This run uses the ASAP7 PDK with modified .lib files. The gates' delay, capacitance and power values were changed, so the results differ from those of the original ASAP7. The other PDK files (.lef, .gds, wire RC) are unchanged.

File: config.mk
export PLATFORM = asap7
export DESIGN_NAME = data_mem_arbiter
export DESIGN_NICKNAME = d
export VERILOG_FILES = /design/src/rtl/mem_arb_pkg.sv /design/src/rtl/rd_tag_pipe.sv /design/src/rtl/data_mem_arbiter.sv
export SDC_FILE = /design/constraint.sdc
export NUM_CORES = 1
export LEC_CHECK = 0
export BUFFER_PORTS_ARGS = -buffer_cell BUFx4_ASAP7_75t_R
export CORE_MARGIN = 1.5
export CORE_UTILIZATION = 32
export CORNER = TC
export CTS_CLUSTER_SIZE = 10
export DETAILED_ROUTE_END_ITERATION = 8
export PLACE_DENSITY = 0.79
export SETUP_SLACK_MARGIN = 2.0
export SYNTH_ARGS = -nofsm -noshare
export SYNTH_HDL_FRONTEND = slang
export SYNTH_SLANG_ARGS = --single-unit
export TC_NLDM_LIB_FILES = /design/modified/asap7sc7p5t_AO_RVT_TT_nldm_211120.lib /design/modified/asap7sc7p5t_INVBUF_RVT_TT_nldm_220122.lib /design/modified/asap7sc7p5t_OA_RVT_TT_nldm_211120.lib /design/modified/asap7sc7p5t_SIMPLE_RVT_TT_nldm_211120.lib /design/modified/asap7sc7p5t_SEQ_RVT_TT_nldm_220123.lib
File: constraint.sdc
# times in ps, capacitances in fF
create_clock -name CLK -period 420 [get_ports CLK]
set_input_delay 0 -clock CLK [delete_from_list [all_inputs] [get_ports CLK]]
set_output_delay 0 -clock CLK [all_outputs]
set_load 1 [all_outputs]
File: src/rtl/mem_arb_pkg.sv
// Shared definitions for the data RAM arbiter.
//   owner_t     : which requester a read slot belongs to (CPU or DMA)
//   rd_tag_t    : one stage of the read-owner pipeline {valid, owner}
//   *_DEF       : default AW/DW/RD_LAT/MAX_WAIT values
//   wait_cnt_w  : width of a counter that must hold 0..max_wait
package mem_arb_pkg;

  typedef enum logic {
    OWN_CPU = 1'b0,
    OWN_DMA = 1'b1
  } owner_t;

  typedef struct packed {
    logic   valid;
    owner_t owner;
  } rd_tag_t;

  localparam int AW_DEF       = 10;
  localparam int DW_DEF       = 32;
  localparam int RD_LAT_DEF   = 1;
  localparam int MAX_WAIT_DEF = 64;

  function automatic int wait_cnt_w(input int max_wait);
    return $clog2(max_wait + 1);
  endfunction

endpackage

File: src/rtl/rd_tag_pipe.sv
// RD_LAT-stage shift register of read-owner tags. A tag enters at stage 0
// in the cycle the RAM sees the read address and leaves the last stage in
// the cycle the RAM returns that read's data.
// Ports:
//   CLK     : system clock, rising edge
//   RST     : asynchronous active-low clear (drops every in-flight tag)
//   tag_in  : tag for the access issued this cycle
//   tag_out : tag matching the data currently on the RAM read bus
module rd_tag_pipe
  import mem_arb_pkg::*;
#(
  parameter int RD_LAT = RD_LAT_DEF
) (
  input  logic    CLK,
  input  logic    RST,
  input  rd_tag_t tag_in,
  output rd_tag_t tag_out
);

  rd_tag_t stage_q [RD_LAT];

  always_ff @(posedge CLK or negedge RST) begin
    if (!RST) begin
      for (int i = 0; i < RD_LAT; i++) stage_q[i] <= '0;
    end else begin
      stage_q[0] <= tag_in;
      for (int i = 1; i < RD_LAT; i++) stage_q[i] <= stage_q[i-1];
    end
  end

  assign tag_out = stage_q[RD_LAT-1];

endmodule

File: src/rtl/data_mem_arbiter.sv
// Shares one single-port data RAM between the CPU data port and a DMA/debug
// requester. The CPU cannot stall, so any CPU access owns the RAM in the
// cycle it is presented; the DMA side only gets the RAM on cycles the CPU
// leaves idle.
// Ports:
//   CLK, RST                 : clock (rising edge), async active-low reset
//   cpu_addr_i/wdata/we/re/byte : CPU data port (address bits [AW-1:0] used)
//   cpu_rdata_o              : RAM read data, passed straight through
//   dma_req_i, dma_addr_i, dma_wdata_i, dma_we_i, dma_byte_i : DMA request
//   dma_gnt_o                : DMA access accepted this cycle
//   dma_rvalid_o, dma_rdata_o: DMA read response, RD_LAT cycles after grant
//   dma_starved_o            : sticky, DMA denied MAX_WAIT cycles in a row
//   dma_clr_i                : clears dma_starved_o and the wait counter
//   ram_addr_o/wdata/we/byte, ram_rdata_i : data RAM port
//
// DMA handshake: the request is a valid/ready pair with dma_req_i as valid
// and dma_gnt_o as ready. A transfer happens in exactly the cycles where
// both are high. While dma_req_i is high and dma_gnt_o is low the requester
// holds addr/wdata/we/byte unchanged. A granted write is done that cycle; a
// granted read returns one dma_rvalid_o pulse RD_LAT cycles later, and
// multiple reads in flight return in issue order.
module data_mem_arbiter
  import mem_arb_pkg::*;
#(
  parameter int AW       = AW_DEF,
  parameter int DW       = DW_DEF,
  parameter int RD_LAT   = RD_LAT_DEF,
  parameter int MAX_WAIT = MAX_WAIT_DEF
) (
  input  logic          CLK,
  input  logic          RST,
  input  logic [31:0]   cpu_addr_i,
  input  logic [DW-1:0] cpu_wdata_i,
  input  logic          cpu_we_i,
  input  logic          cpu_re_i,
  input  logic          cpu_byte_i,
  output logic [DW-1:0] cpu_rdata_o,
  input  logic          dma_req_i,
  input  logic [AW-1:0] dma_addr_i,
  input  logic [DW-1:0] dma_wdata_i,
  input  logic          dma_we_i,
  input  logic          dma_byte_i,
  output logic          dma_gnt_o,
  output logic          dma_rvalid_o,
  output logic [DW-1:0] dma_rdata_o,
  output logic          dma_starved_o,
  input  logic          dma_clr_i,
  output logic [AW-1:0] ram_addr_o,
  output logic [DW-1:0] ram_wdata_o,
  output logic          ram_we_o,
  output logic          ram_byte_o,
  input  logic [DW-1:0] ram_rdata_i
);

  localparam int            CW      = wait_cnt_w(MAX_WAIT);
  localparam logic [CW-1:0] MAX_CNT = CW'(MAX_WAIT);

  logic          cpu_act;
  rd_tag_t       tag_in;
  rd_tag_t       tag_out;
  logic [CW-1:0] wait_cnt_q;
  logic [CW-1:0] wait_cnt_nxt;
  logic          unused_cpu_addr_hi;

  // Upper CPU address bits select nothing inside this RAM.
  assign unused_cpu_addr_hi = ^cpu_addr_i[31:AW];

  assign cpu_act = cpu_we_i | cpu_re_i;

  // RST is folded in so no grant can leak out while the block is in reset.
  assign dma_gnt_o = dma_req_i & ~cpu_act & RST;

  // RAM port mux. With neither side active the CPU fields still drive the
  // bus (address follows the CPU) but the write enable stays low.
  always_comb begin
    ram_addr_o  = cpu_addr_i[AW-1:0];
    ram_wdata_o = cpu_wdata_i;
    ram_we_o    = cpu_we_i & RST;
    ram_byte_o  = cpu_byte_i;
    if (dma_gnt_o) begin
      ram_addr_o  = dma_addr_i;
      ram_wdata_o = dma_wdata_i;
      ram_we_o    = dma_we_i;
      ram_byte_o  = dma_byte_i;
    end
  end

  // Tag every read with its owner so the response can be steered when the
  // RAM returns data. A DMA grant implies the CPU is idle, so the two
  // branches never compete.
  always_comb begin
    tag_in = '0;
    if (dma_gnt_o && !dma_we_i) begin
      tag_in.valid = 1'b1;
      tag_in.owner = OWN_DMA;
    end else if (cpu_re_i) begin
      tag_in.valid = 1'b1;
      tag_in.owner = OWN_CPU;
    end
  end

  rd_tag_pipe #(
    .RD_LAT (RD_LAT)
  ) u_rd_tag_pipe (
    .CLK     (CLK),
    .RST     (RST),
    .tag_in  (tag_in),
    .tag_out (tag_out)
  );

  assign dma_rvalid_o = tag_out.valid & (tag_out.owner == OWN_DMA);
  assign dma_rdata_o  = ram_rdata_i;
  assign cpu_rdata_o  = ram_rdata_i;

  // Consecutive-denial counter: restarts on grant, holds while the DMA side
  // is quiet, saturates at MAX_WAIT.
  always_comb begin
    wait_cnt_nxt = wait_cnt_q;
    if (dma_gnt_o) begin
      wait_cnt_nxt = '0;
    end else if (dma_req_i && (wait_cnt_q != MAX_CNT)) begin
      wait_cnt_nxt = wait_cnt_q + CW'(1);
    end
  end

  // The flag is set on the edge where the counter reaches MAX_WAIT, so it is
  // visible right after the MAX_WAIT-th denied cycle. Clear beats set.
  always_ff @(posedge CLK or negedge RST) begin
    if (!RST) begin
      wait_cnt_q    <= '0;
      dma_starved_o <= 1'b0;
    end else if (dma_clr_i) begin
      wait_cnt_q    <= '0;
      dma_starved_o <= 1'b0;
    end else begin
      wait_cnt_q <= wait_cnt_nxt;
      if (wait_cnt_nxt == MAX_CNT) dma_starved_o <= 1'b1;
    end
  end

endmodule

File: asap7_excerpts/config.mk
# Excerpt of asap7/config.mk
# A value set with ?= is a default, which the design's own settings replace.
export DONT_USE_CELLS          = *x1p*_ASAP7* *xp*_ASAP7*
export DONT_USE_CELLS          += SDF* ICG*
export PLACE_DENSITY ?= 0.60
export MIN_ROUTING_LAYER       ?= M2
export MIN_CLK_ROUTING_LAYER   ?= M4
export MAX_ROUTING_LAYER       ?= M7
File: asap7_excerpts/tech.lef
# Excerpt of asap7/lef/asap7_tech_1x_201209.lef
LAYER M1
  TYPE ROUTING ;
  DIRECTION VERTICAL ;
  PITCH 0.036 ;
  WIDTH 0.018 ;
END M1
LAYER M2
  TYPE ROUTING ;
  DIRECTION HORIZONTAL ;
  WIDTH 0.018 ;
  PITCH 0.045 0.036 ;
END M2
LAYER M3
  TYPE ROUTING ;
  DIRECTION VERTICAL ;
  PITCH 0.036 ;
  WIDTH 0.018 ;
END M3
LAYER M4
  TYPE ROUTING ;
  DIRECTION HORIZONTAL ;
  PITCH 0.048 ;
  WIDTH 0.024 ;
END M4
LAYER M5
  TYPE ROUTING ;
  DIRECTION VERTICAL ;
  PITCH 0.048 ;
  WIDTH 0.024 ;
END M5
LAYER M6
  TYPE ROUTING ;
  DIRECTION HORIZONTAL ;
  PITCH 0.064 ;
  WIDTH 0.032 ;
END M6
LAYER M7
  TYPE ROUTING ;
  DIRECTION VERTICAL ;
  PITCH 0.064 ;
  WIDTH 0.032 ;
  TYPE ROUTING ;
  DIRECTION VERTICAL ;
END M7
# Excerpt of asap7/lef/asap7sc7p5t_28_R_1x_220121a.lef
SITE asap7sc7p5t
  CLASS CORE ;
  SIZE 0.054 BY 0.270 ;
END asap7sc7p5t
File: asap7_excerpts/setRC.tcl
# Excerpt of asap7/setRC.tcl
# Resistance in kohm and capacitance in fF, per um of wire. Final timing uses extracted values instead.
set_layer_rc -layer M2 -resistance 4.62311E-02 -capacitance 1.84542E-01
set_layer_rc -layer M3 -resistance 3.63251E-02 -capacitance 1.53955E-01
set_layer_rc -layer M4 -resistance 2.03083E-02 -capacitance 1.89434E-01
set_layer_rc -layer M5 -resistance 1.93005E-02 -capacitance 1.71593E-01
set_layer_rc -layer M6 -resistance 1.18619E-02 -capacitance 1.76146E-01
set_layer_rc -layer M7 -resistance 1.25311E-02 -capacitance 1.47030E-01
set_wire_rc -signal -resistance 3.23151E-02 -capacitance 1.73323E-01
set_wire_rc -clock -resistance 5.13971E-02 -capacitance 1.44549E-01
File: asap7_excerpts/modified/cells.lib
/* modified .lib: these are not the original PDK's values */
/* Excerpt of the modified library that the flow read. It holds, for a selection of cell families,
   the type with the most instances after synthesis of the first run. Some cells of the worst setup
   path after layout of the first run are included. Delay tables are given for some arcs of that
   path, cut to the rows and columns near its slews and loads. Of an arc's conditions, only those
   that set its delay on the path are kept. Further tables are examples, with their first few index
   points only. Units and nominal conditions, the same in each file, are given once. Everything else
   is left out. */
/* /design/modified/asap7sc7p5t_AO_RVT_TT_nldm_211120.lib (modified) */
library (asap7sc7p5t_AO_RVT_TT_nldm_211120) {
  delay_model : table_lookup;
  capacitive_load_unit (1,ff);
  leakage_power_unit : "1pW";
  time_unit : "1ps";
  voltage_unit : "1V";
  input_threshold_pct_fall : 50;
  input_threshold_pct_rise : 50;
  nom_voltage : 0.7;
  output_threshold_pct_fall : 50;
  output_threshold_pct_rise : 50;
  slew_lower_threshold_pct_fall : 10;
  slew_lower_threshold_pct_rise : 10;
  slew_upper_threshold_pct_fall : 90;
  slew_upper_threshold_pct_rise : 90;
  lu_table_template (delay_template_7x7_x1) {
    variable_1 : input_net_transition;
    variable_2 : total_output_net_capacitance;
  }
  cell (AO21x2_ASAP7_75t_R) {
    area : 0.10206;
    leakage_power () {
      value : 216.292;
    }
    pin (Y) {
      direction : output;
      function : "(A1 * A2) + (B)";
      max_capacitance : 92.16;
      timing () {
        related_pin : "B";
        timing_sense : positive_unate;
        timing_type : combinational;
        when : "(!A1 * A2)";
        cell_rise (delay_template_7x7_x1) {
          index_1 ("10, 20");
          index_2 ("1.44, 2.88");
          values ( \
            "17.4474, 20.7418", \
            "20.6927, 23.9607" \
          );
        }
      }
    }
    pin (A1) {
      direction : input;
      capacitance : 0.706551;
    }
    pin (A2) {
      direction : input;
      capacitance : 0.726186;
    }
    pin (B) {
      direction : input;
      capacitance : 0.727006;
    }
  }
}
/* /design/modified/asap7sc7p5t_INVBUF_RVT_TT_nldm_220122.lib (modified) */
library (asap7sc7p5t_INVBUF_RVT_TT_nldm_211120) {
  lu_table_template (delay_template_7x7_x1) {
    variable_1 : input_net_transition;
    variable_2 : total_output_net_capacitance;
  }
  power_lut_template (power_template_7x7_x1) {
    variable_1 : input_transition_time;
    variable_2 : total_output_net_capacitance;
  }
  cell (BUFx2_ASAP7_75t_R) {
    area : 0.0729;
    leakage_power () {
      value : 260.574;
    }
    pin (Y) {
      direction : output;
      function : "A";
      max_capacitance : 92.16;
      timing () {
        related_pin : "A";
        timing_sense : positive_unate;
        timing_type : combinational;
        cell_rise (delay_template_7x7_x1) {
          index_1 ("10, 20");
          index_2 ("1.44, 2.88, 5.76");
          values ( \
            "29.9224, 35.1128, 44.8418", \
            "35.0882, 40.3137, 49.8255" \
          );
        }
      }
      internal_power () {
        related_pin : "A";
        rise_power (power_template_7x7_x1) {
          index_1 ("5, 10");
          index_2 ("1.44, 2.88");
          values ( \
            "0.140772, 0.147504", \
            "0.13782, 0.143993" \
          );
        }
      }
    }
    pin (A) {
      direction : input;
      capacitance : 0.646478;
    }
  }
  cell (BUFx4_ASAP7_75t_R) {
    area : 0.10206;
    pin (Y) {
      direction : output;
      function : "A";
      max_capacitance : 184.32;
      timing () {
        related_pin : "A";
        timing_sense : positive_unate;
        timing_type : combinational;
        cell_rise (delay_template_7x7_x1) {
          index_1 ("5, 10, 20");
          index_2 ("2.88, 5.76");
          values ( \
            "37.5387, 43.5819", \
            "40.1459, 46.4545", \
            "45.7838, 51.8009" \
          );
        }
      }
    }
    pin (A) {
      direction : input;
      capacitance : 0.651889;
    }
  }
  cell (INVx1_ASAP7_75t_R) {
    area : 0.04374;
    leakage_power () {
      value : 80.3193;
    }
    pin (Y) {
      direction : output;
      function : "!A";
      max_capacitance : 46.08;
    }
    pin (A) {
      direction : input;
      capacitance : 0.768711;
    }
  }
  cell (INVx3_ASAP7_75t_R) {
    area : 0.0729;
    pin (Y) {
      direction : output;
      function : "!A";
      max_capacitance : 92.16;
      timing () {
        related_pin : "A";
        timing_sense : negative_unate;
        timing_type : combinational;
        cell_rise (delay_template_7x7_x1) {
          index_1 ("80, 160");
          index_2 ("23.04, 46.08");
          values ( \
            "83.9641, 124.775", \
            "115.668, 165.797" \
          );
        }
      }
    }
    pin (A) {
      direction : input;
      capacitance : 2.19091;
    }
  }
}
/* /design/modified/asap7sc7p5t_OA_RVT_TT_nldm_211120.lib (modified) */
library (asap7sc7p5t_OA_RVT_TT_nldm_211120) {
  lu_table_template (delay_template_7x7_x1) {
    variable_1 : input_net_transition;
    variable_2 : total_output_net_capacitance;
  }
  cell (OAI21x1_ASAP7_75t_R) {
    area : 0.11664;
    leakage_power () {
      value : 263.36;
    }
    pin (Y) {
      direction : output;
      function : "(!A1 * !A2) + (!B)";
      max_capacitance : 46.08;
      timing () {
        related_pin : "A1";
        timing_sense : negative_unate;
        timing_type : combinational;
        cell_rise (delay_template_7x7_x1) {
          index_1 ("5, 10");
          index_2 ("0.72, 1.44");
          values ( \
            "14.2576, 18.1903", \
            "16.3511, 20.3233" \
          );
        }
      }
    }
    pin (A1) {
      direction : input;
      capacitance : 1.0679;
    }
    pin (A2) {
      direction : input;
      capacitance : 0.914397;
    }
    pin (B) {
      direction : input;
      capacitance : 1.20066;
    }
  }
}
/* /design/modified/asap7sc7p5t_SIMPLE_RVT_TT_nldm_211120.lib (modified) */
library (asap7sc7p5t_SIMPLE_RVT_TT_nldm_211120) {
  lu_table_template (delay_template_7x7_x1) {
    variable_1 : input_net_transition;
    variable_2 : total_output_net_capacitance;
  }
  power_lut_template (power_template_7x7_x1) {
    variable_1 : input_transition_time;
    variable_2 : total_output_net_capacitance;
  }
  cell (AND2x2_ASAP7_75t_R) {
    area : 0.08748;
    leakage_power () {
      value : 226.177;
    }
    pin (Y) {
      direction : output;
      function : "(A * B)";
      max_capacitance : 92.16;
      timing () {
        related_pin : "B";
        timing_sense : positive_unate;
        timing_type : combinational;
        cell_rise (delay_template_7x7_x1) {
          index_1 ("40, 80, 160");
          index_2 ("1.44, 2.88");
          values ( \
            "34.439, 38.7652", \
            "42.3919, 46.7652", \
            "52.8471, 57.461" \
          );
        }
      }
      internal_power () {
        related_pin : "B";
        rise_power (power_template_7x7_x1) {
          index_1 ("5, 10");
          index_2 ("1.44, 2.88");
          values ( \
            "0.154085, 0.161061", \
            "0.151109, 0.158008" \
          );
        }
      }
    }
    pin (A) {
      direction : input;
      capacitance : 0.420494;
    }
    pin (B) {
      direction : input;
      capacitance : 0.4579;
    }
  }
  cell (NAND2x1_ASAP7_75t_R) {
    area : 0.08748;
    leakage_power () {
      value : 200.718;
    }
    pin (Y) {
      direction : output;
      function : "(!A) + (!B)";
      max_capacitance : 46.08;
      timing () {
        related_pin : "A";
        timing_sense : negative_unate;
        timing_type : combinational;
        cell_rise (delay_template_7x7_x1) {
          index_1 ("5, 10");
          index_2 ("0.72, 1.44");
          values ( \
            "13.8015, 17.7439", \
            "16.083, 20.1548" \
          );
        }
      }
    }
    pin (A) {
      direction : input;
      capacitance : 1.23773;
    }
    pin (B) {
      direction : input;
      capacitance : 1.23791;
    }
  }
  cell (NOR3x1_ASAP7_75t_R) {
    area : 0.16038;
    leakage_power () {
      value : 179.877;
    }
    pin (Y) {
      direction : output;
      function : "(!A * !B * !C)";
      max_capacitance : 46.08;
      timing () {
        related_pin : "A";
        timing_sense : negative_unate;
        timing_type : combinational;
        cell_rise (delay_template_7x7_x1) {
          index_1 ("5, 10");
          index_2 ("0.72, 1.44, 2.88");
          values ( \
            "15.761, 20.8999, 30.8821", \
            "18.0774, 23.3588, 33.2669" \
          );
        }
      }
    }
    pin (A) {
      direction : input;
      capacitance : 1.31584;
    }
    pin (B) {
      direction : input;
      capacitance : 1.27821;
    }
    pin (C) {
      direction : input;
      capacitance : 1.2352;
    }
  }
  cell (OR3x1_ASAP7_75t_R) {
    area : 0.08748;
    leakage_power () {
      value : 133.362;
    }
    pin (Y) {
      direction : output;
      function : "(A) + (B) + (C)";
      max_capacitance : 46.08;
    }
    pin (A) {
      direction : input;
      capacitance : 0.496868;
    }
    pin (B) {
      direction : input;
      capacitance : 0.464572;
    }
    pin (C) {
      direction : input;
      capacitance : 0.464812;
    }
  }
  cell (OR4x1_ASAP7_75t_R) {
    area : 0.10206;
    pin (Y) {
      direction : output;
      function : "(A) + (B) + (C) + (D)";
      max_capacitance : 46.08;
      timing () {
        related_pin : "B";
        timing_sense : positive_unate;
        timing_type : combinational;
        cell_fall (delay_template_7x7_x1) {
          index_1 ("20, 40");
          index_2 ("5.76, 11.52");
          values ( \
            "90.0507, 120.007", \
            "97.1265, 127.016" \
          );
        }
      }
    }
    pin (A) {
      direction : input;
      capacitance : 0.500787;
    }
    pin (B) {
      direction : input;
      capacitance : 0.463558;
    }
    pin (C) {
      direction : input;
      capacitance : 0.460133;
    }
    pin (D) {
      direction : input;
      capacitance : 0.476475;
    }
  }
  cell (TIEHIx1_ASAP7_75t_R) {
    area : 0.04374;
    leakage_power () {
      value : 1.75367;
    }
    pin (H) {
      direction : output;
      function : "1";
    }
  }
  cell (XOR2x2_ASAP7_75t_R) {
    area : 0.16038;
    leakage_power () {
      value : 354.157;
    }
    pin (Y) {
      direction : output;
      function : "(A * !B) + (!A * B)";
      max_capacitance : 92.16;
      timing () {
        related_pin : "A";
        timing_sense : positive_unate;
        timing_type : combinational;
        when : "!B";
        cell_rise (delay_template_7x7_x1) {
          index_1 ("5, 10, 20");
          index_2 ("1.44, 2.88, 5.76");
          values ( \
            "23.2933, 27.2437, 34.0141", \
            "24.5131, 28.4608, 35.2311", \
            "26.7749, 30.7042, 37.4509" \
          );
        }
      }
    }
    pin (A) {
      direction : input;
      capacitance : 0.994504;
    }
    pin (B) {
      direction : input;
      capacitance : 1.04979;
    }
  }
}
/* /design/modified/asap7sc7p5t_SEQ_RVT_TT_nldm_220123.lib (modified) */
library (asap7sc7p5t_SEQ_RVT_TT_nldm_220123) {
  lu_table_template (delay_template_7x7) {
    variable_1 : input_net_transition;
    variable_2 : total_output_net_capacitance;
  }
  power_lut_template (passive_power_template_7x1) {
    variable_1 : input_transition_time;
  }
  cell (DFFASRHQNx1_ASAP7_75t_R) {
    area : 0.37908;
    leakage_power () {
      value : 453.031;
    }
    pin (QN) {
      direction : output;
      function : "IQN";
      max_capacitance : 46.08;
      timing () {
        related_pin : "CLK";
        timing_sense : non_unate;
        timing_type : rising_edge;
        cell_rise (delay_template_7x7) {
          index_1 ("5, 10");
          index_2 ("0.72, 1.44, 2.88");
          values ( \
            "83.5962, 92.0503, 105.953", \
            "86.4074, 94.8588, 108.771" \
          );
        }
      }
    }
    pin (CLK) {
      direction : input;
      capacitance : 0.532334;
      internal_power () {
        when : "(!D * !RESETN * !SETN * !QN)";
        rise_power (passive_power_template_7x1) {
          index_1 ("5, 10");
          values ( \
            "0.256333, 0.253544" \
          );
        }
      }
    }
    pin (D) {
      direction : input;
      capacitance : 0.645931;
    }
    pin (RESETN) {
      direction : input;
      capacitance : 0.850758;
    }
    pin (SETN) {
      direction : input;
      capacitance : 1.24137;
    }
    ff (IQN,IQNN) {
      clear : "!SETN";
      clocked_on : "CLK";
      next_state : "!D";
      preset : "!RESETN";
    }
  }
}
# results with the modified .lib
# Yosys cells after proc, flatten, opt, wreduce, memory -nomap -nowiden
# Cells that the tools add are included.
# W data, S select, Z words.
[classes]
add_sub_neg = 1
n_reduce_logical = 4
n_mux = 11
n_bitwise = 6
eq_ne = 2
[ops]
columns = ["cell", "n"]
rows = [
  ["$mux W32", 1],
  ["$mux W7", 3],
  ["$mux W10", 1],
  ["$add A7 B1 Y7 const B", 1],
  ["$eq A7 B7 Y1 const B", 1],
  ["$ne A7 B7 Y1 const B", 1],
  ["$and A1 B1 Y1", 4],
  ["$mux W1", 4],
  ["$mux W2", 2],
  ["$logic_and A1 B1 Y1", 2],
  ["$reduce_bool A2 Y1", 1],
  ["$logic_not A1 Y1", 1],
  ["$not A1 Y1", 1],
  ["$or A1 B1 Y1", 1],
]
[totals]
input_bits = 147
ff_bits = 10
out_inout_bits = 111
elab_cells = 28

# Longest topological paths before layout
# Gate-level depths: netlist of the first run.
[depth]
depth_word = 8
mapped_depth = 8
ltp_nobuf = 5

# Cells and area by module
# A second synthesis of the first run with hierarchy kept.
[hier_totals]
hier_cells = 221
hier_area_um2 = 21.301
[modules_own_cells]
columns = ["module", "area_each_um2", "cells_per_inst", "n_inst"]
rows = [
  ["data_mem_arbiter", 20.383, 216, 1],
  ["rd_tag_pipe", 0.919, 5, 1],
]

# Worst setup path before layout of the first run
# OpenSTA, ideal clock, no wires.
[synth_path]
path_type = "register to register"
from = "register wait_cnt_q[2]"
to = "register dma_starved_o"
required_time_ps = 383.3
setup_time_ps = 36.7
path_stages_with_launch = 7
t_arrival_ps = 362.0
path_slack_ps = 21.3
path_cell_list = "DFFASRHQNx1 OR3x1 OR4x1 OAI21x1 AND3x2 BUFx6f AO32x1"
[synth_between]
elab_chain_len = 6
word_cells_on_any_way = 7
classes_between = "add/sub: 1; eq/ne: 2; mux: 2; reduce/logical: 2"
[synth_rtl]
columns = ["item", "line_no", "rtl"]
rows = [
  ["start, declared", "data_mem_arbiter.sv:61", "logic [CW-1:0] wait_cnt_q;"],
  ["start signal, assigned", "data_mem_arbiter.sv:136", "wait_cnt_q <= wait_cnt_nxt;"],
  ["parallel branches: the longest is 2 deep, another holds $add A7 B1 Y7", "-", ""],
  ["$mux W7 (*)", "data_mem_arbiter.sv:121", "end else if (dma_req_i && (wait_cnt_q != MAX_CNT)) begin"],
  ["$mux W7 (*)", "data_mem_arbiter.sv:119", "if (dma_gnt_o) begin"],
  ["$eq A7 B7 Y1 (*)", "data_mem_arbiter.sv:137", "if (wait_cnt_nxt == MAX_CNT) dma_starved_o <= 1'b1;"],
  ["$reduce_bool A2 Y1 (no line) (*)", "-", ""],
  ["end signal, assigned", "data_mem_arbiter.sv:131", "dma_starved_o <= 1'b0;"],
  ["end signal, assigned", "data_mem_arbiter.sv:134", "dma_starved_o <= 1'b0;"],
  ["end signal, assigned", "data_mem_arbiter.sv:137", ""],
  ["end, declared", "data_mem_arbiter.sv:46", "output logic dma_starved_o,"],
]
# Mark *: on every way between the ends.
# A chain may end at the register's enable or synchronous reset.

# Worst setup path after layout of the first run
[layout_path]
from = "input port dma_req_i"
to = "output port ram_addr_o[2]"
[layout_between]
elab_chain_len = 3
[layout_rtl]
columns = ["item", "line_no", "rtl"]
rows = [
  ["start, declared", "data_mem_arbiter.sv:38", "input logic dma_req_i,"],
  ["$and A1 B1 Y1 (2 in a row)", "data_mem_arbiter.sv:71", "assign dma_gnt_o = dma_req_i & ~cpu_act & RST;"],
  ["$mux W10", "data_mem_arbiter.sv:80", "if (dma_gnt_o) begin"],
  ["end, declared", "data_mem_arbiter.sv:48", "output logic [AW-1:0] ram_addr_o,"],
]
# No other way between the ends.

# Use of the excerpt's cells after synthesis of the first run
[synth_cell_usage]
columns = ["cell", "n", "total_area_um2"]
rows = [
  ["BUFx2", 69, 5.030],
  ["AND2x2", 45, 3.937],
  ["AO21x2", 30, 3.062],
  ["DFFASRHQNx1", 10, 3.791],
  ["INVx1", 7, 0.306],
  ["OR3x1", 6, 0.525],
  ["OR4x1", 3, 0.306],
  ["NAND2x1", 3, 0.262],
  ["XOR2x2", 2, 0.321],
  ["OAI21x1", 2, 0.233],
  ["NOR3x1", 1, 0.160],
  ["TIEHIx1", 1, 0.044],
  ["types not in the excerpt (12)", 39, 3.878],
  ["total", 218, 21.855],
]

# Worst setup path after layout of the first run, arc by arc
# Extracted parasitics: loads include the wires, and delays are computed at the effective capacitance, not at the whole load.
[layout_path_start]
path_type = "input to output"
port_arrival_ps = 0.0
[layout_path_arcs]
columns = ["cell", "pins", "edges", "wire_delay_in_ps", "input_slew_ps", "fanout", "load_fF", "arc_delay_ps"]
rows = [
  ["BUFx4", "A -> Y", "rise -> rise", 0.1, 0.2, 3, 2.05, 33.3],
  ["BUFx2", "A -> Y", "rise -> rise", 0.1, 18.5, 2, 2.66, 38.7],
  ["INVx2", "A -> Y", "rise -> fall", 0.2, 25.4, 6, 4.11, 21.9],
  ["OR4x1", "B -> Y", "fall -> fall", 0.2, 26.9, 4, 6.51, 96.1],
  ["INVx3", "A -> Y", "fall -> rise", 0.6, 82.6, 47, 27.93, 89.5],
  ["AND2x2", "B -> Y", "rise -> rise", 11.5, 139.1, 1, 0.81, 48.1],
  ["AO21x2", "B -> Y", "rise -> rise", 0.0, 15.5, 1, 0.84, 17.8],
  ["BUFx4", "A -> Y", "rise -> rise", 0.1, 12.5, 1, 1.35, 38.2],
]
[layout_capture]
t_arrival_ps = 396.7
required_time_ps = 420.0
path_slack_ps = 23.3

# results with the modified .lib
==> results of run 1 <==
-- flip-flops by register name, indices dropped and copies added (netlist names) --
| register | cells |
|---|---|
| u_rd_tag_pipe.tag_out | 2 |
| wait_cnt_q | 7 |
| dma_starved_o | 1 |
-- power groups by stage --
stage | logic, mW | registers, mW | clock network, mW
finish | 0.0549 | 0.0175 | 0.0233
global route | 0.0576 | 0.0176 | 0.0246
CTS | 0.0554 | 0.0175 | 0.0236
detailed placement | 0.0541 | 0.0181 | 0
global placement | 0.0537 | 0.0181 | 0
floorplan | 0.0296 | 0.0181 | 0
-- per-stage QoR --
step	power (mW)	util	hold slack [ps]	area, sq um	instances
final	0.0957	0.505	0.0305	33.6	366
after floorplan	0.0477	-	-34.5	22.2	227
after global placement	0.0717	0.489	0.0300	32.5	353
after global routing	0.0998	0.505	0.0365	33.6	366
after CTS	0.0966	0.505	0.0300	33.6	366
after detailed placement	0.0723	0.489	0.0300	32.5	353
-- how the worst min path moves through the flow --
stage	from	to
floorplan	RST	dma_starved_o$_DFFE_PN0P_
global placement	ram_rdata_i[10]	cpu_rdata_o[10]
detailed placement	ram_rdata_i[10]	cpu_rdata_o[10]
CTS	ram_rdata_i[10]	cpu_rdata_o[10]
global route	ram_rdata_i[3]	dma_rdata_o[3]
finish	ram_rdata_i[29]	cpu_rdata_o[29]
-- per-layer routing --
metal / wire length, um / global-route usage / up-vias
M7: 0 / 0 / -
M6: 7 / 0.00815 / 0
M5: 86 / 0.0372 / 37
M4: 97 / 0.0270 / 127
M3: 267 / 0.112 / 197
M2: 252 / 0.138 / 948
M1: - / - / 809
-- critical path, delay by kind of cell --
family	cells	cell delay, ps
buffers and inverters	5	222
and+or+nand+nor	2	144
AOI/OAI and AO/OA	1	18
-- kinds of logic after synthesis --
kind of cell	synth area share
flops	0.173
other cells	0.00200
xor+xnor	0.0147
simple gates	0.299
compound gates	0.217
buf+inv	0.294
-- cell usage in the layout (no fill, tap or decap), types with 3 or more instances in the layout --
master       Yosys  layout
INVx1            7       7
AND3x1           6       6
DFFASRHQNx1     10      10
AND2x2          45      45
AND4x1           3       3
BUFx4            0     139
TIEHIx1          1      10
OR4x1            3       3
NAND2x1          3       3
AO21x2          30      30
OR3x1            6       6
AO21x1          13      13
BUFx2           69      12
-- final cells by class --
cell class | instances | area (sq um) | share of cell area
flip-flops and latches | 10 | 3.79 | 0.113
well taps | 60 | 1.75 | 0.0521
repair buffers | 151 | 15.2 | 0.452
multi-input cells | 122 | 11.6 | 0.346
inverters | 9 | 0.437 | 0.0130
clock buffers | 4 | 0.394 | 0.0117
tie cells | 10 | 0.437 | 0.0130
-- what timing repair did --
item | CTS | global route
gates resized for setup | 0 | 1
hold buffers | 9 | 0
hold endpoints to repair | 19 | 0
setup endpoints to repair | 0 | 43
==> flow_summary_export.csv, run 1 <==
group,metric,value,unit
clocking,cts_buffers,3,
hold_path,hold_class,"in2out",
timing,setup_viol,0,
routing,viasPerCell,5.79,
worst_setup_path,ff2ff_path_depth,5,
routing,vias,2118,
routing,drc,0,
pwr,p_int,0.0664,mW
clocking,htreeDepth,1,
global_route,grt_pass1_vias,2059,
place,port_buffers,139,
flow_run,max_cap_violations,0,
finish,fillCellCount,349,
timing,worstMarginPinSlew,139,ps
worst_setup_path,cp-startpoint,"dma_req_i",
clocking,cts_buffer_depth,2,
worst_setup_path,end_kind,"output port",
floorplanning,core,66.5,sq um
logic_synthesis,ys.warnings.count,1,
timing,slew_violations,0,
logic_synthesis,synth.most_common_cell,"BUFx2",
logic_synthesis,yosysSeqAreaShare,0.173,
routing,first_pass_iters,3,
timing,worst_slack,23.3,ps
worst_setup_path,r2r-start,"wait_cnt_q[3]$_DFF_PN0_",
pwr,power.density,2850,nW/um^2
worst_setup_path,path_max_fanout,47,
worst_setup_path,path_class,"in2out",
timing,fin_setup_tns,0,ps
logic_synthesis,synth.avg_cell_area,0.100,sq um
routing,totalWireLength,712,um
floorplanning,ios,258,
worst_setup_path,r2r_end,"dma_starved_o$_DFFE_PN0P_",
worst_setup_path,crit_chain,"BUFx4 -> BUFx2 -> INVx2 -> OR4x1 -> INVx3 -> AND2x2 -> AO21x2 -> BUFx4",
place,dp.final_hpwl,611,um
worst_setup_path,worstPathRequired,420,ps
floorplanning,die_w,11.3,um
timing,rsz0062_at_grt,"no",
status,status,"complete, no violations",
finish,diodes,0,
clocking,cts_setup_buffers,0,
global_route,grt-ovfl-total,0,
clocking,cts-root-buf,"BUFx2",
floorplanning,dieArea,127,sq um
routing,detail_route.wl_per_cell,1.95,um
worst_setup_path,r2r_slack,29,ps
global_route,grt_max_degree,48,
logic_synthesis,yosys_most_used_dff,"DFFASRHQNx1",
finish,finalNetCount,454,
timing,finClkSkew,4.62,ps
worst_setup_path,cpPeakStageDelay,96,ps
pwr,vdd_ir_drop_max,0.000752,V
worst_setup_path,crit_top_cell,"BUFx4",
hold_path,min_path_cells,0,
place,dp_slack,21.5,ps
timing,hold_violations,0,
pwr,p_seq_frac,0.183,
clocking,cts_tree,"built",
logic_synthesis,async_flop_share,1.00,
worst_setup_path,critPathCapture,"ram_addr_o[2]",
timing,finalCritPeriodShare,0.945,
finish,final_layout_size_suffix_gt1_frac,0.784,
global_route,grt_pass1_wl,1050,um
logic_synthesis,synth_area,21.9,sq um
logic_synthesis,yosysUniqueCellTypes,24,
worst_setup_path,startpoint_type,"input port",
logic_synthesis,ys_top_cells_by_area,"BUFx2, AND2x2, DFFASRHQNx1",
pwr,p_sw,0.0293,mW
routing,final_antenna_net_count,0,
floorplanning,start_util,0.329,
clocking,insertion_delay,68,ps
timing,fin_crit,397,ps
logic_synthesis,yosys.area.top_type,"BUFx2",
pwr,switching_share,0.306,
pwr,p_clk_frac,0.243,
logic_synthesis,synth.top_cells.by_count,"BUFx2, AND2x2, AO21x2",
pwr,leakagePower,57.9,nW
timing,maxSlewHeadroom,0.565,
logic_synthesis,ys_seq_elements,10,
global_route,track_usage,0.0646,
floorplanning,die_h,11.3,um
pwr,pwr-share-comb,0.574,
routing,drt-initial-drc-count,28,
clocking,cts_num_sinks,10,
worst_setup_path,arrival,397,ps
finish,synthToLayoutAreaGrowth,53.6,%
place,gp_congestion,0.532,
logic_synthesis,synth.top_cell.area_share,0.230,
timing,fmax,2520,MHz
logic_synthesis,syn-instance-count,218,
worst_setup_path,slowest_stage,"OR4x1",
floorplanning,fp-row-count,30,
(Power assumes the default switching activity.)
==> run 2, diff against run 1 <==
SETUP_SLACK_MARGIN = 20.0   (was 2.0)
clock period = 435 ps   (was 420 ps; I/O delays follow)
# results with the modified .lib
==> run 2 against run 1 <==
  * Critical path depth fell by 3
  * Total power is 3.3% lower
  * Hold slack did not move
  * Sequential share of layout area hardly changed
  * Final cell count grew 0.27%
  * Sequential cell count unchanged
  * Non-clock buffer count grew 1
  * Worst setup slack gained 24 ps
  * Via count shrank 0.61%
  * Combinational power fell by 3%
  * Critical endpoint is now dma_starved_o$_DFFE_PN0P_
  * Largest cell class unchanged
==> flow_summary_export.csv, run 2 (synthesis results as in run 1) <==
group,metric,value,unit
routing,first_pass_iters,2,
floorplanning,dieArea,127,sq um
worst_setup_path,ff2ff_path_depth,5,
routing,vias,2105,
routing,final_antenna_net_count,0,
global_route,grt_max_degree,48,
clocking,cts_num_sinks,10,
finish,finalNetCount,455,
routing,drt-initial-drc-count,47,
timing,rsz0062_at_grt,"no",
worst_setup_path,end_kind,"flop",
place,gp_congestion,0.528,
flow_run,max_cap_violations,0,
global_route,track_usage,0.0646,
clocking,cts_buffer_depth,2,
timing,hold_violations,0,
place,dp.final_hpwl,604,um
worst_setup_path,arrival,436,ps
status,status,"complete, no violations",
global_route,grt_pass1_wl,1050,um
hold_path,hold_class,"in2out",
finish,regMostFlops,"wait_cnt_q",
worst_setup_path,startpoint_type,"flop",
finish,synthToLayoutAreaGrowth,54.0,%
finish,final_area,33.7,sq um
pwr,vdd_ir_drop_max,0.000580,V
worst_setup_path,r2r_end,"dma_starved_o$_DFFE_PN0P_",
timing,slew_violations,0,
worst_setup_path,path_buf_inv,0,
hold_path,hp-start,"ram_rdata_i[29]",
worst_setup_path,slowest_stage,"DFFASRHQNx1",
finish,multi_input_area,11.6,sq um
floorplanning,start_util,0.329,
finish,fillCellCount,362,
worst_setup_path,crit_chain,"OR3x1 -> OR4x1 -> OAI21x1 -> AND3x2 -> AO32x1",
routing,viasPerCell,5.74,
timing,finClkSkew,5.20,ps
clocking,cts-root-buf,"BUFx2",
finish,largest_reg_flops,7,
routing,detail_route.wl_per_cell,1.93,um
floorplanning,die_h,11.3,um
timing,fin_setup_tns,0,ps
timing,fin_crit,388,ps
finish,final_layout_size_suffix_gt1_frac,0.785,
clocking,htreeDepth,1,
finish,layout_commonest_cell,"BUFx4",
pwr,power.density,2750,nW/um^2
routing,dr_wl_m3,265,um
global_route,grt_pass1_vias,2075,
worst_setup_path,cpPeakStageDelay,127,ps
hold_path,holdPathEnd,"cpu_rdata_o[29]",
worst_setup_path,worstPathRequired,483,ps
finish,diodes,0,
global_route,grt-ovfl-total,0,
worst_setup_path,path_max_fanout,4,
finish,final-seq-area,3.79,sq um
clocking,cts_buffers,3,
clocking,cts_tree,"built",
worst_setup_path,crit_family,"simple AND/OR/NAND/NOR gates",
clocking,clk_pin_slew,35,ps
worst_setup_path,r2r-start,"wait_cnt_q[3]$_DFF_PN0_",
routing,wl_m4,108,um
place,place_area,32.5,sq um
finish,final_cell_mix,"BUFx4, AND2x2, AO21x2",
place,port_buffers,139,
routing,drc,0,
worst_setup_path,crit_cells,5,
routing,totalWireLength,708,um
timing,finalCritPeriodShare,0.891,
floorplanning,ios,258,
timing,worstMarginPinSlew,141,ps
timing,fmax,2580,MHz
routing,m2_length,235,um
worst_setup_path,r2r_slack,47,ps
pwr,leakagePower,58.0,nW
floorplanning,die_w,11.3,um
timing,setup_viol,0,
clocking,insertion_delay,69,ps
worst_setup_path,path_class,"reg2reg",
hold_path,min_path_cells,0,
floorplanning,fp-row-count,30,
floorplanning,core,66.5,sq um
timing,maxSlewHeadroom,0.560,
[run 2: cell types whose count changed in the layout (fill, tap and decap cells not counted), sizes merged]
| cell | before | now |
|---|---|---|
| BUF | 155 | 156 |
[run 2: metrics by stage]
stage	hold slack, ps	setup slack (ps)	total power [mW]	utilization	instances
global route	0.0365	37.5	0.0969	0.506	367
floorplan	-34.5	36.3	0.0461	-	227
detailed placement	0.0300	38.8	0.0696	0.489	353
finish	0.0305	47.3	0.0926	0.506	367
CTS	0.0300	40.1	0.0936	0.506	367
global placement	0.0300	40.4	0.0692	0.489	353
[run 2: power breakdown]
| group | switching (mW) | leakage (nW) | total (mW) | internal [mW] |
|---|---|---|---|---|
| clock network | 0.0106 | 0.847 | 0.0225 | 0.0118 |
| logic | 0.0168 | 54.9 | 0.0532 | 0.0364 |
| registers | 0.000723 | 2.31 | 0.0169 | 0.0161 |
[run 2: layer usage]
metal  global-route usage  vias up  part of all wire
M3                  0.113      167              0.37
M7                      0        -                 0
M4                 0.0315      129              0.15
M1                      -      811                 -
M5                 0.0418       35              0.13
M2                  0.129      963              0.33
M6                0.00815        0            0.0099
[run 2: how the worst max path moves through the flow]
stage	from	end	slack, ps
after floorplan	wait_cnt_q[2]$_DFF_PN0_	dma_starved_o$_DFFE_PN0P_	36
after detailed placement	RST	wait_cnt_q[0]$_DFF_PN0_	39
final	wait_cnt_q[3]$_DFF_PN0_	dma_starved_o$_DFFE_PN0P_	47
after global placement	RST	wait_cnt_q[0]$_DFF_PN0_	40
after global routing	wait_cnt_q[3]$_DFF_PN0_	dma_starved_o$_DFFE_PN0P_	37
after CTS	RST	ram_wdata_o[13]	40
[run 2: cell type report]
class	count	share of cell area
well taps	60	0.0520
tie cells	10	0.0130
repair buffers	152	0.453
multi-input cells	122	0.345
inverters	9	0.0130
flip-flops and latches	10	0.113
clock buffers	4	0.0117
[run 2: timing repair]
action | 4_1_cts | 5_1_grt
hold endpoints to repair | 19 | 0
setup buffers | 0 | 0
resized for setup | 0 | 1
endpoints found under the setup margin | 0 | 25
hold buffers | 10 | 0
==> run 3, diff against run 2 <==
ABC_AREA = 1   (was not set)
CORE_UTILIZATION = 34   (was 32)
# results with the modified .lib
==> run 3 against run 2 <==
  * Clock-buffer cell count is the same
  * Clock power hardly changed
  * Critical endpoint unchanged
  * Register-to-register slack worse by 13 ps
  * Design area grew 7.1%
==> flow_summary_export.csv, run 3 <==
group,metric,value,unit
status,status,"complete, no violations",
global_route,grt_max_degree,46,
clocking,insertion_delay,69,ps
finish,finalNetCount,479,
place,dp.final_hpwl,679,um
routing,m2_length,271,um
logic_synthesis,ys.warnings.count,1,
worst_setup_path,cpPeakStageDelay,133,ps
logic_synthesis,ys_top_cells_by_area,"BUFx2, AND3x1, AO21x1",
finish,final_cell_mix,"BUFx4, AND3x1, AO21x1",
floorplanning,fp-row-count,30,
logic_synthesis,synth.avg_cell_area,0.0992,sq um
routing,viasPerCell,6.15,
timing,worst_slack,34.0,ps
worst_setup_path,worstPathRequired,480,ps
pwr,p_seq_frac,0.173,
pwr,p_int,0.0632,mW
pwr,pwr-share-comb,0.597,
logic_synthesis,ys_seq_elements,10,
floorplanning,dieArea,130,sq um
floorplanning,ios,258,
finish,regMostFlops,"wait_cnt_q",
logic_synthesis,synth.most_common_cell,"BUFx2",
finish,final_area,36.0,sq um
logic_synthesis,async_flop_share,1.00,
flow_run,max_cap_violations,0,
worst_setup_path,path_max_fanout,8,
routing,dr_wl_m3,333,um
worst_setup_path,path_class,"reg2reg",
finish,diodes,0,
timing,hold_violations,0,
worst_setup_path,crit_cells,9,
finish,final_layout_size_suffix_gt1_frac,0.532,
floorplanning,die_h,11.4,um
routing,vias,2405,
worst_setup_path,crit_chain,"AND2x4 -> AND2x4 -> AOI21x1 -> AND2x4 -> AOI21x1 -> AOI21x1 -> AND2x4 -> NAND2x2 -> AOI21x1",
floorplanning,start_util,0.356,
pwr,leakagePower,58.0,nW
timing,hold_ws,0.0305,ps
place,gp_congestion,0.552,
routing,final_antenna_net_count,0,
timing,worstMarginPinSlew,252,ps
logic_synthesis,synth.top_cell.area_share,0.218,
pwr,vdd_ir_drop_max,0.000489,V
global_route,grt-ovfl-total,0,
clocking,cts_buffers,3,
clocking,clk_pin_slew,34,ps
pwr,power.density,2690,nW/um^2
clocking,cts_num_sinks,10,
clocking,cts_setup_buffers,0,
place,dp_slack,30.1,ps
timing,finalCritPeriodShare,0.922,
worst_setup_path,crit_family,"simple AND/OR/NAND/NOR gates",
routing,totalWireLength,817,um
logic_synthesis,yosys.area.top_type,"BUFx2",
routing,detail_route.wl_per_cell,2.09,um
pwr,p_sw,0.0335,mW
pwr,switching_share,0.346,
finish,final_cells,391,
timing,maxSlewHeadroom,0.212,
place,port_buffers,139,
logic_synthesis,synth.top_cells.by_count,"BUFx2, AND3x1, AO21x1",
global_route,grt_pass1_wl,1250,um
clocking,cts_tree,"built",
floorplanning,core,67.8,sq um
worst_setup_path,path_buf_inv,0,
worst_setup_path,end_kind,"flop",
clocking,cts-root-buf,"BUFx2",
pwr,p_total,0.0968,mW
logic_synthesis,yosysUniqueCellTypes,23,
timing,fmax,2490,MHz
finish,final_util,0.532,
worst_setup_path,slowest_stage,"DFFASRHQNx1",
logic_synthesis,yosysSeqAreaShare,0.157,
timing,fin_crit,401,ps
finish,synthToLayoutAreaGrowth,49.5,%
finish,layout_commonest_cell,"BUFx4",
finish,largest_reg_flops,7,
hold_path,hold_class,"in2out",
hold_path,min_path_cells,0,
timing,setup_viol,0,
clocking,cts.repair.resized,0,
timing,finClkSkew,5.45,ps
logic_synthesis,yosys_most_used_dff,"DFFASRHQNx1",
global_route,grt_pass1_vias,2242,
timing,rsz0062_at_grt,"no",
worst_setup_path,ff2ff_path_depth,9,
routing,drc,0,
timing,slew_violations,0,
routing,first_pass_iters,3,
routing,wl_m4,121,um
timing,fin_setup_tns,0,ps
global_route,track_usage,0.0729,
place,place_inst,376,
logic_synthesis,syn-instance-count,243,
worst_setup_path,startpoint_type,"flop",
logic_synthesis,synth_area,24.1,sq um
pwr,p_clk_frac,0.229,
worst_setup_path,arrival,446,ps
clocking,htreeDepth,1,
routing,drt-initial-drc-count,71,
floorplanning,die_w,11.4,um
clocking,cts_buffer_depth,2,
place,place_area,34.8,sq um
run 3: changes by cell type in the layout (fill, tap and decap cells not counted), moves of 6 or more:
cell,before,now
OR3x1,6,0
AOI21x1,0,11
AND2x4,0,6
AND3x1,6,49
AND2x2,45,4
AO21x2,30,0
AO21x1,13,48
NOR2x1,1,9
run 3: layout make-up:
cell class                 instances  area, sq um
fill                             352         31.8
timing repair buffer             154         15.3
multi-input combinational        141         13.7
sequential                        10         3.79
tap                               60         1.75
inverter                          12        0.627
tie                               10        0.437
clock buffer                       4        0.394
run 3: path summary, 6_finish.rpt:
check,from,end,slack [ps]
max,wait_cnt_q[1]$_DFF_PN0_,dma_starved_o$_DFFE_PN0P_,34
min in group asynchronous,RST,wait_cnt_q[4]$_DFF_PN0_,11
max reg2reg,wait_cnt_q[1]$_DFF_PN0_,dma_starved_o$_DFFE_PN0P_,34
min reg2reg,dma_starved_o$_DFFE_PN0P_,dma_starved_o$_DFFE_PN0P_,93
min,ram_rdata_i[26],cpu_rdata_o[26],0.03
max in group asynchronous,RST,u_rd_tag_pipe.tag_out[0]$_DFF_PN0_,387
run 3: kinds of logic after synthesis:
group,after synthesis,synth area share
xor gates and xnor gates,3,0.0200
other,1,0.00181
AOI/OAI and AO/OA,61,0.238
and+or+nand+nor,77,0.311
buffers and inverters,91,0.273
DFF,10,0.157
run 3: layer usage:
layer | track usage | up-vias | part of all wire
M7 | 0 | - | 0
M6 | 0.00667 | 0 | 0.0061
M5 | 0.0441 | 24 | 0.10
M4 | 0.0427 | 155 | 0.15
M3 | 0.128 | 205 | 0.41
M2 | 0.142 | 1104 | 0.33
M1 | - | 917 | -
run 3: power groups by stage:
stage	registers (mW)	clock network [mW]	logic [mW]
2_1_floorplan	0.0175	0	0.0325
3_3_place_gp	0.0174	0	0.0565
3_5_place_dp	0.0174	0	0.0567
4_1_cts	0.0168	0.0221	0.0584
5_1_grt	0.0168	0.0234	0.0607
6_report	0.0168	0.0222	0.0578
run 3: repair_timing:
action,4_1_cts,5_1_grt
hold buffers,11,0
endpoints found under the hold margin,20,0
setup endpoints to repair,0,0
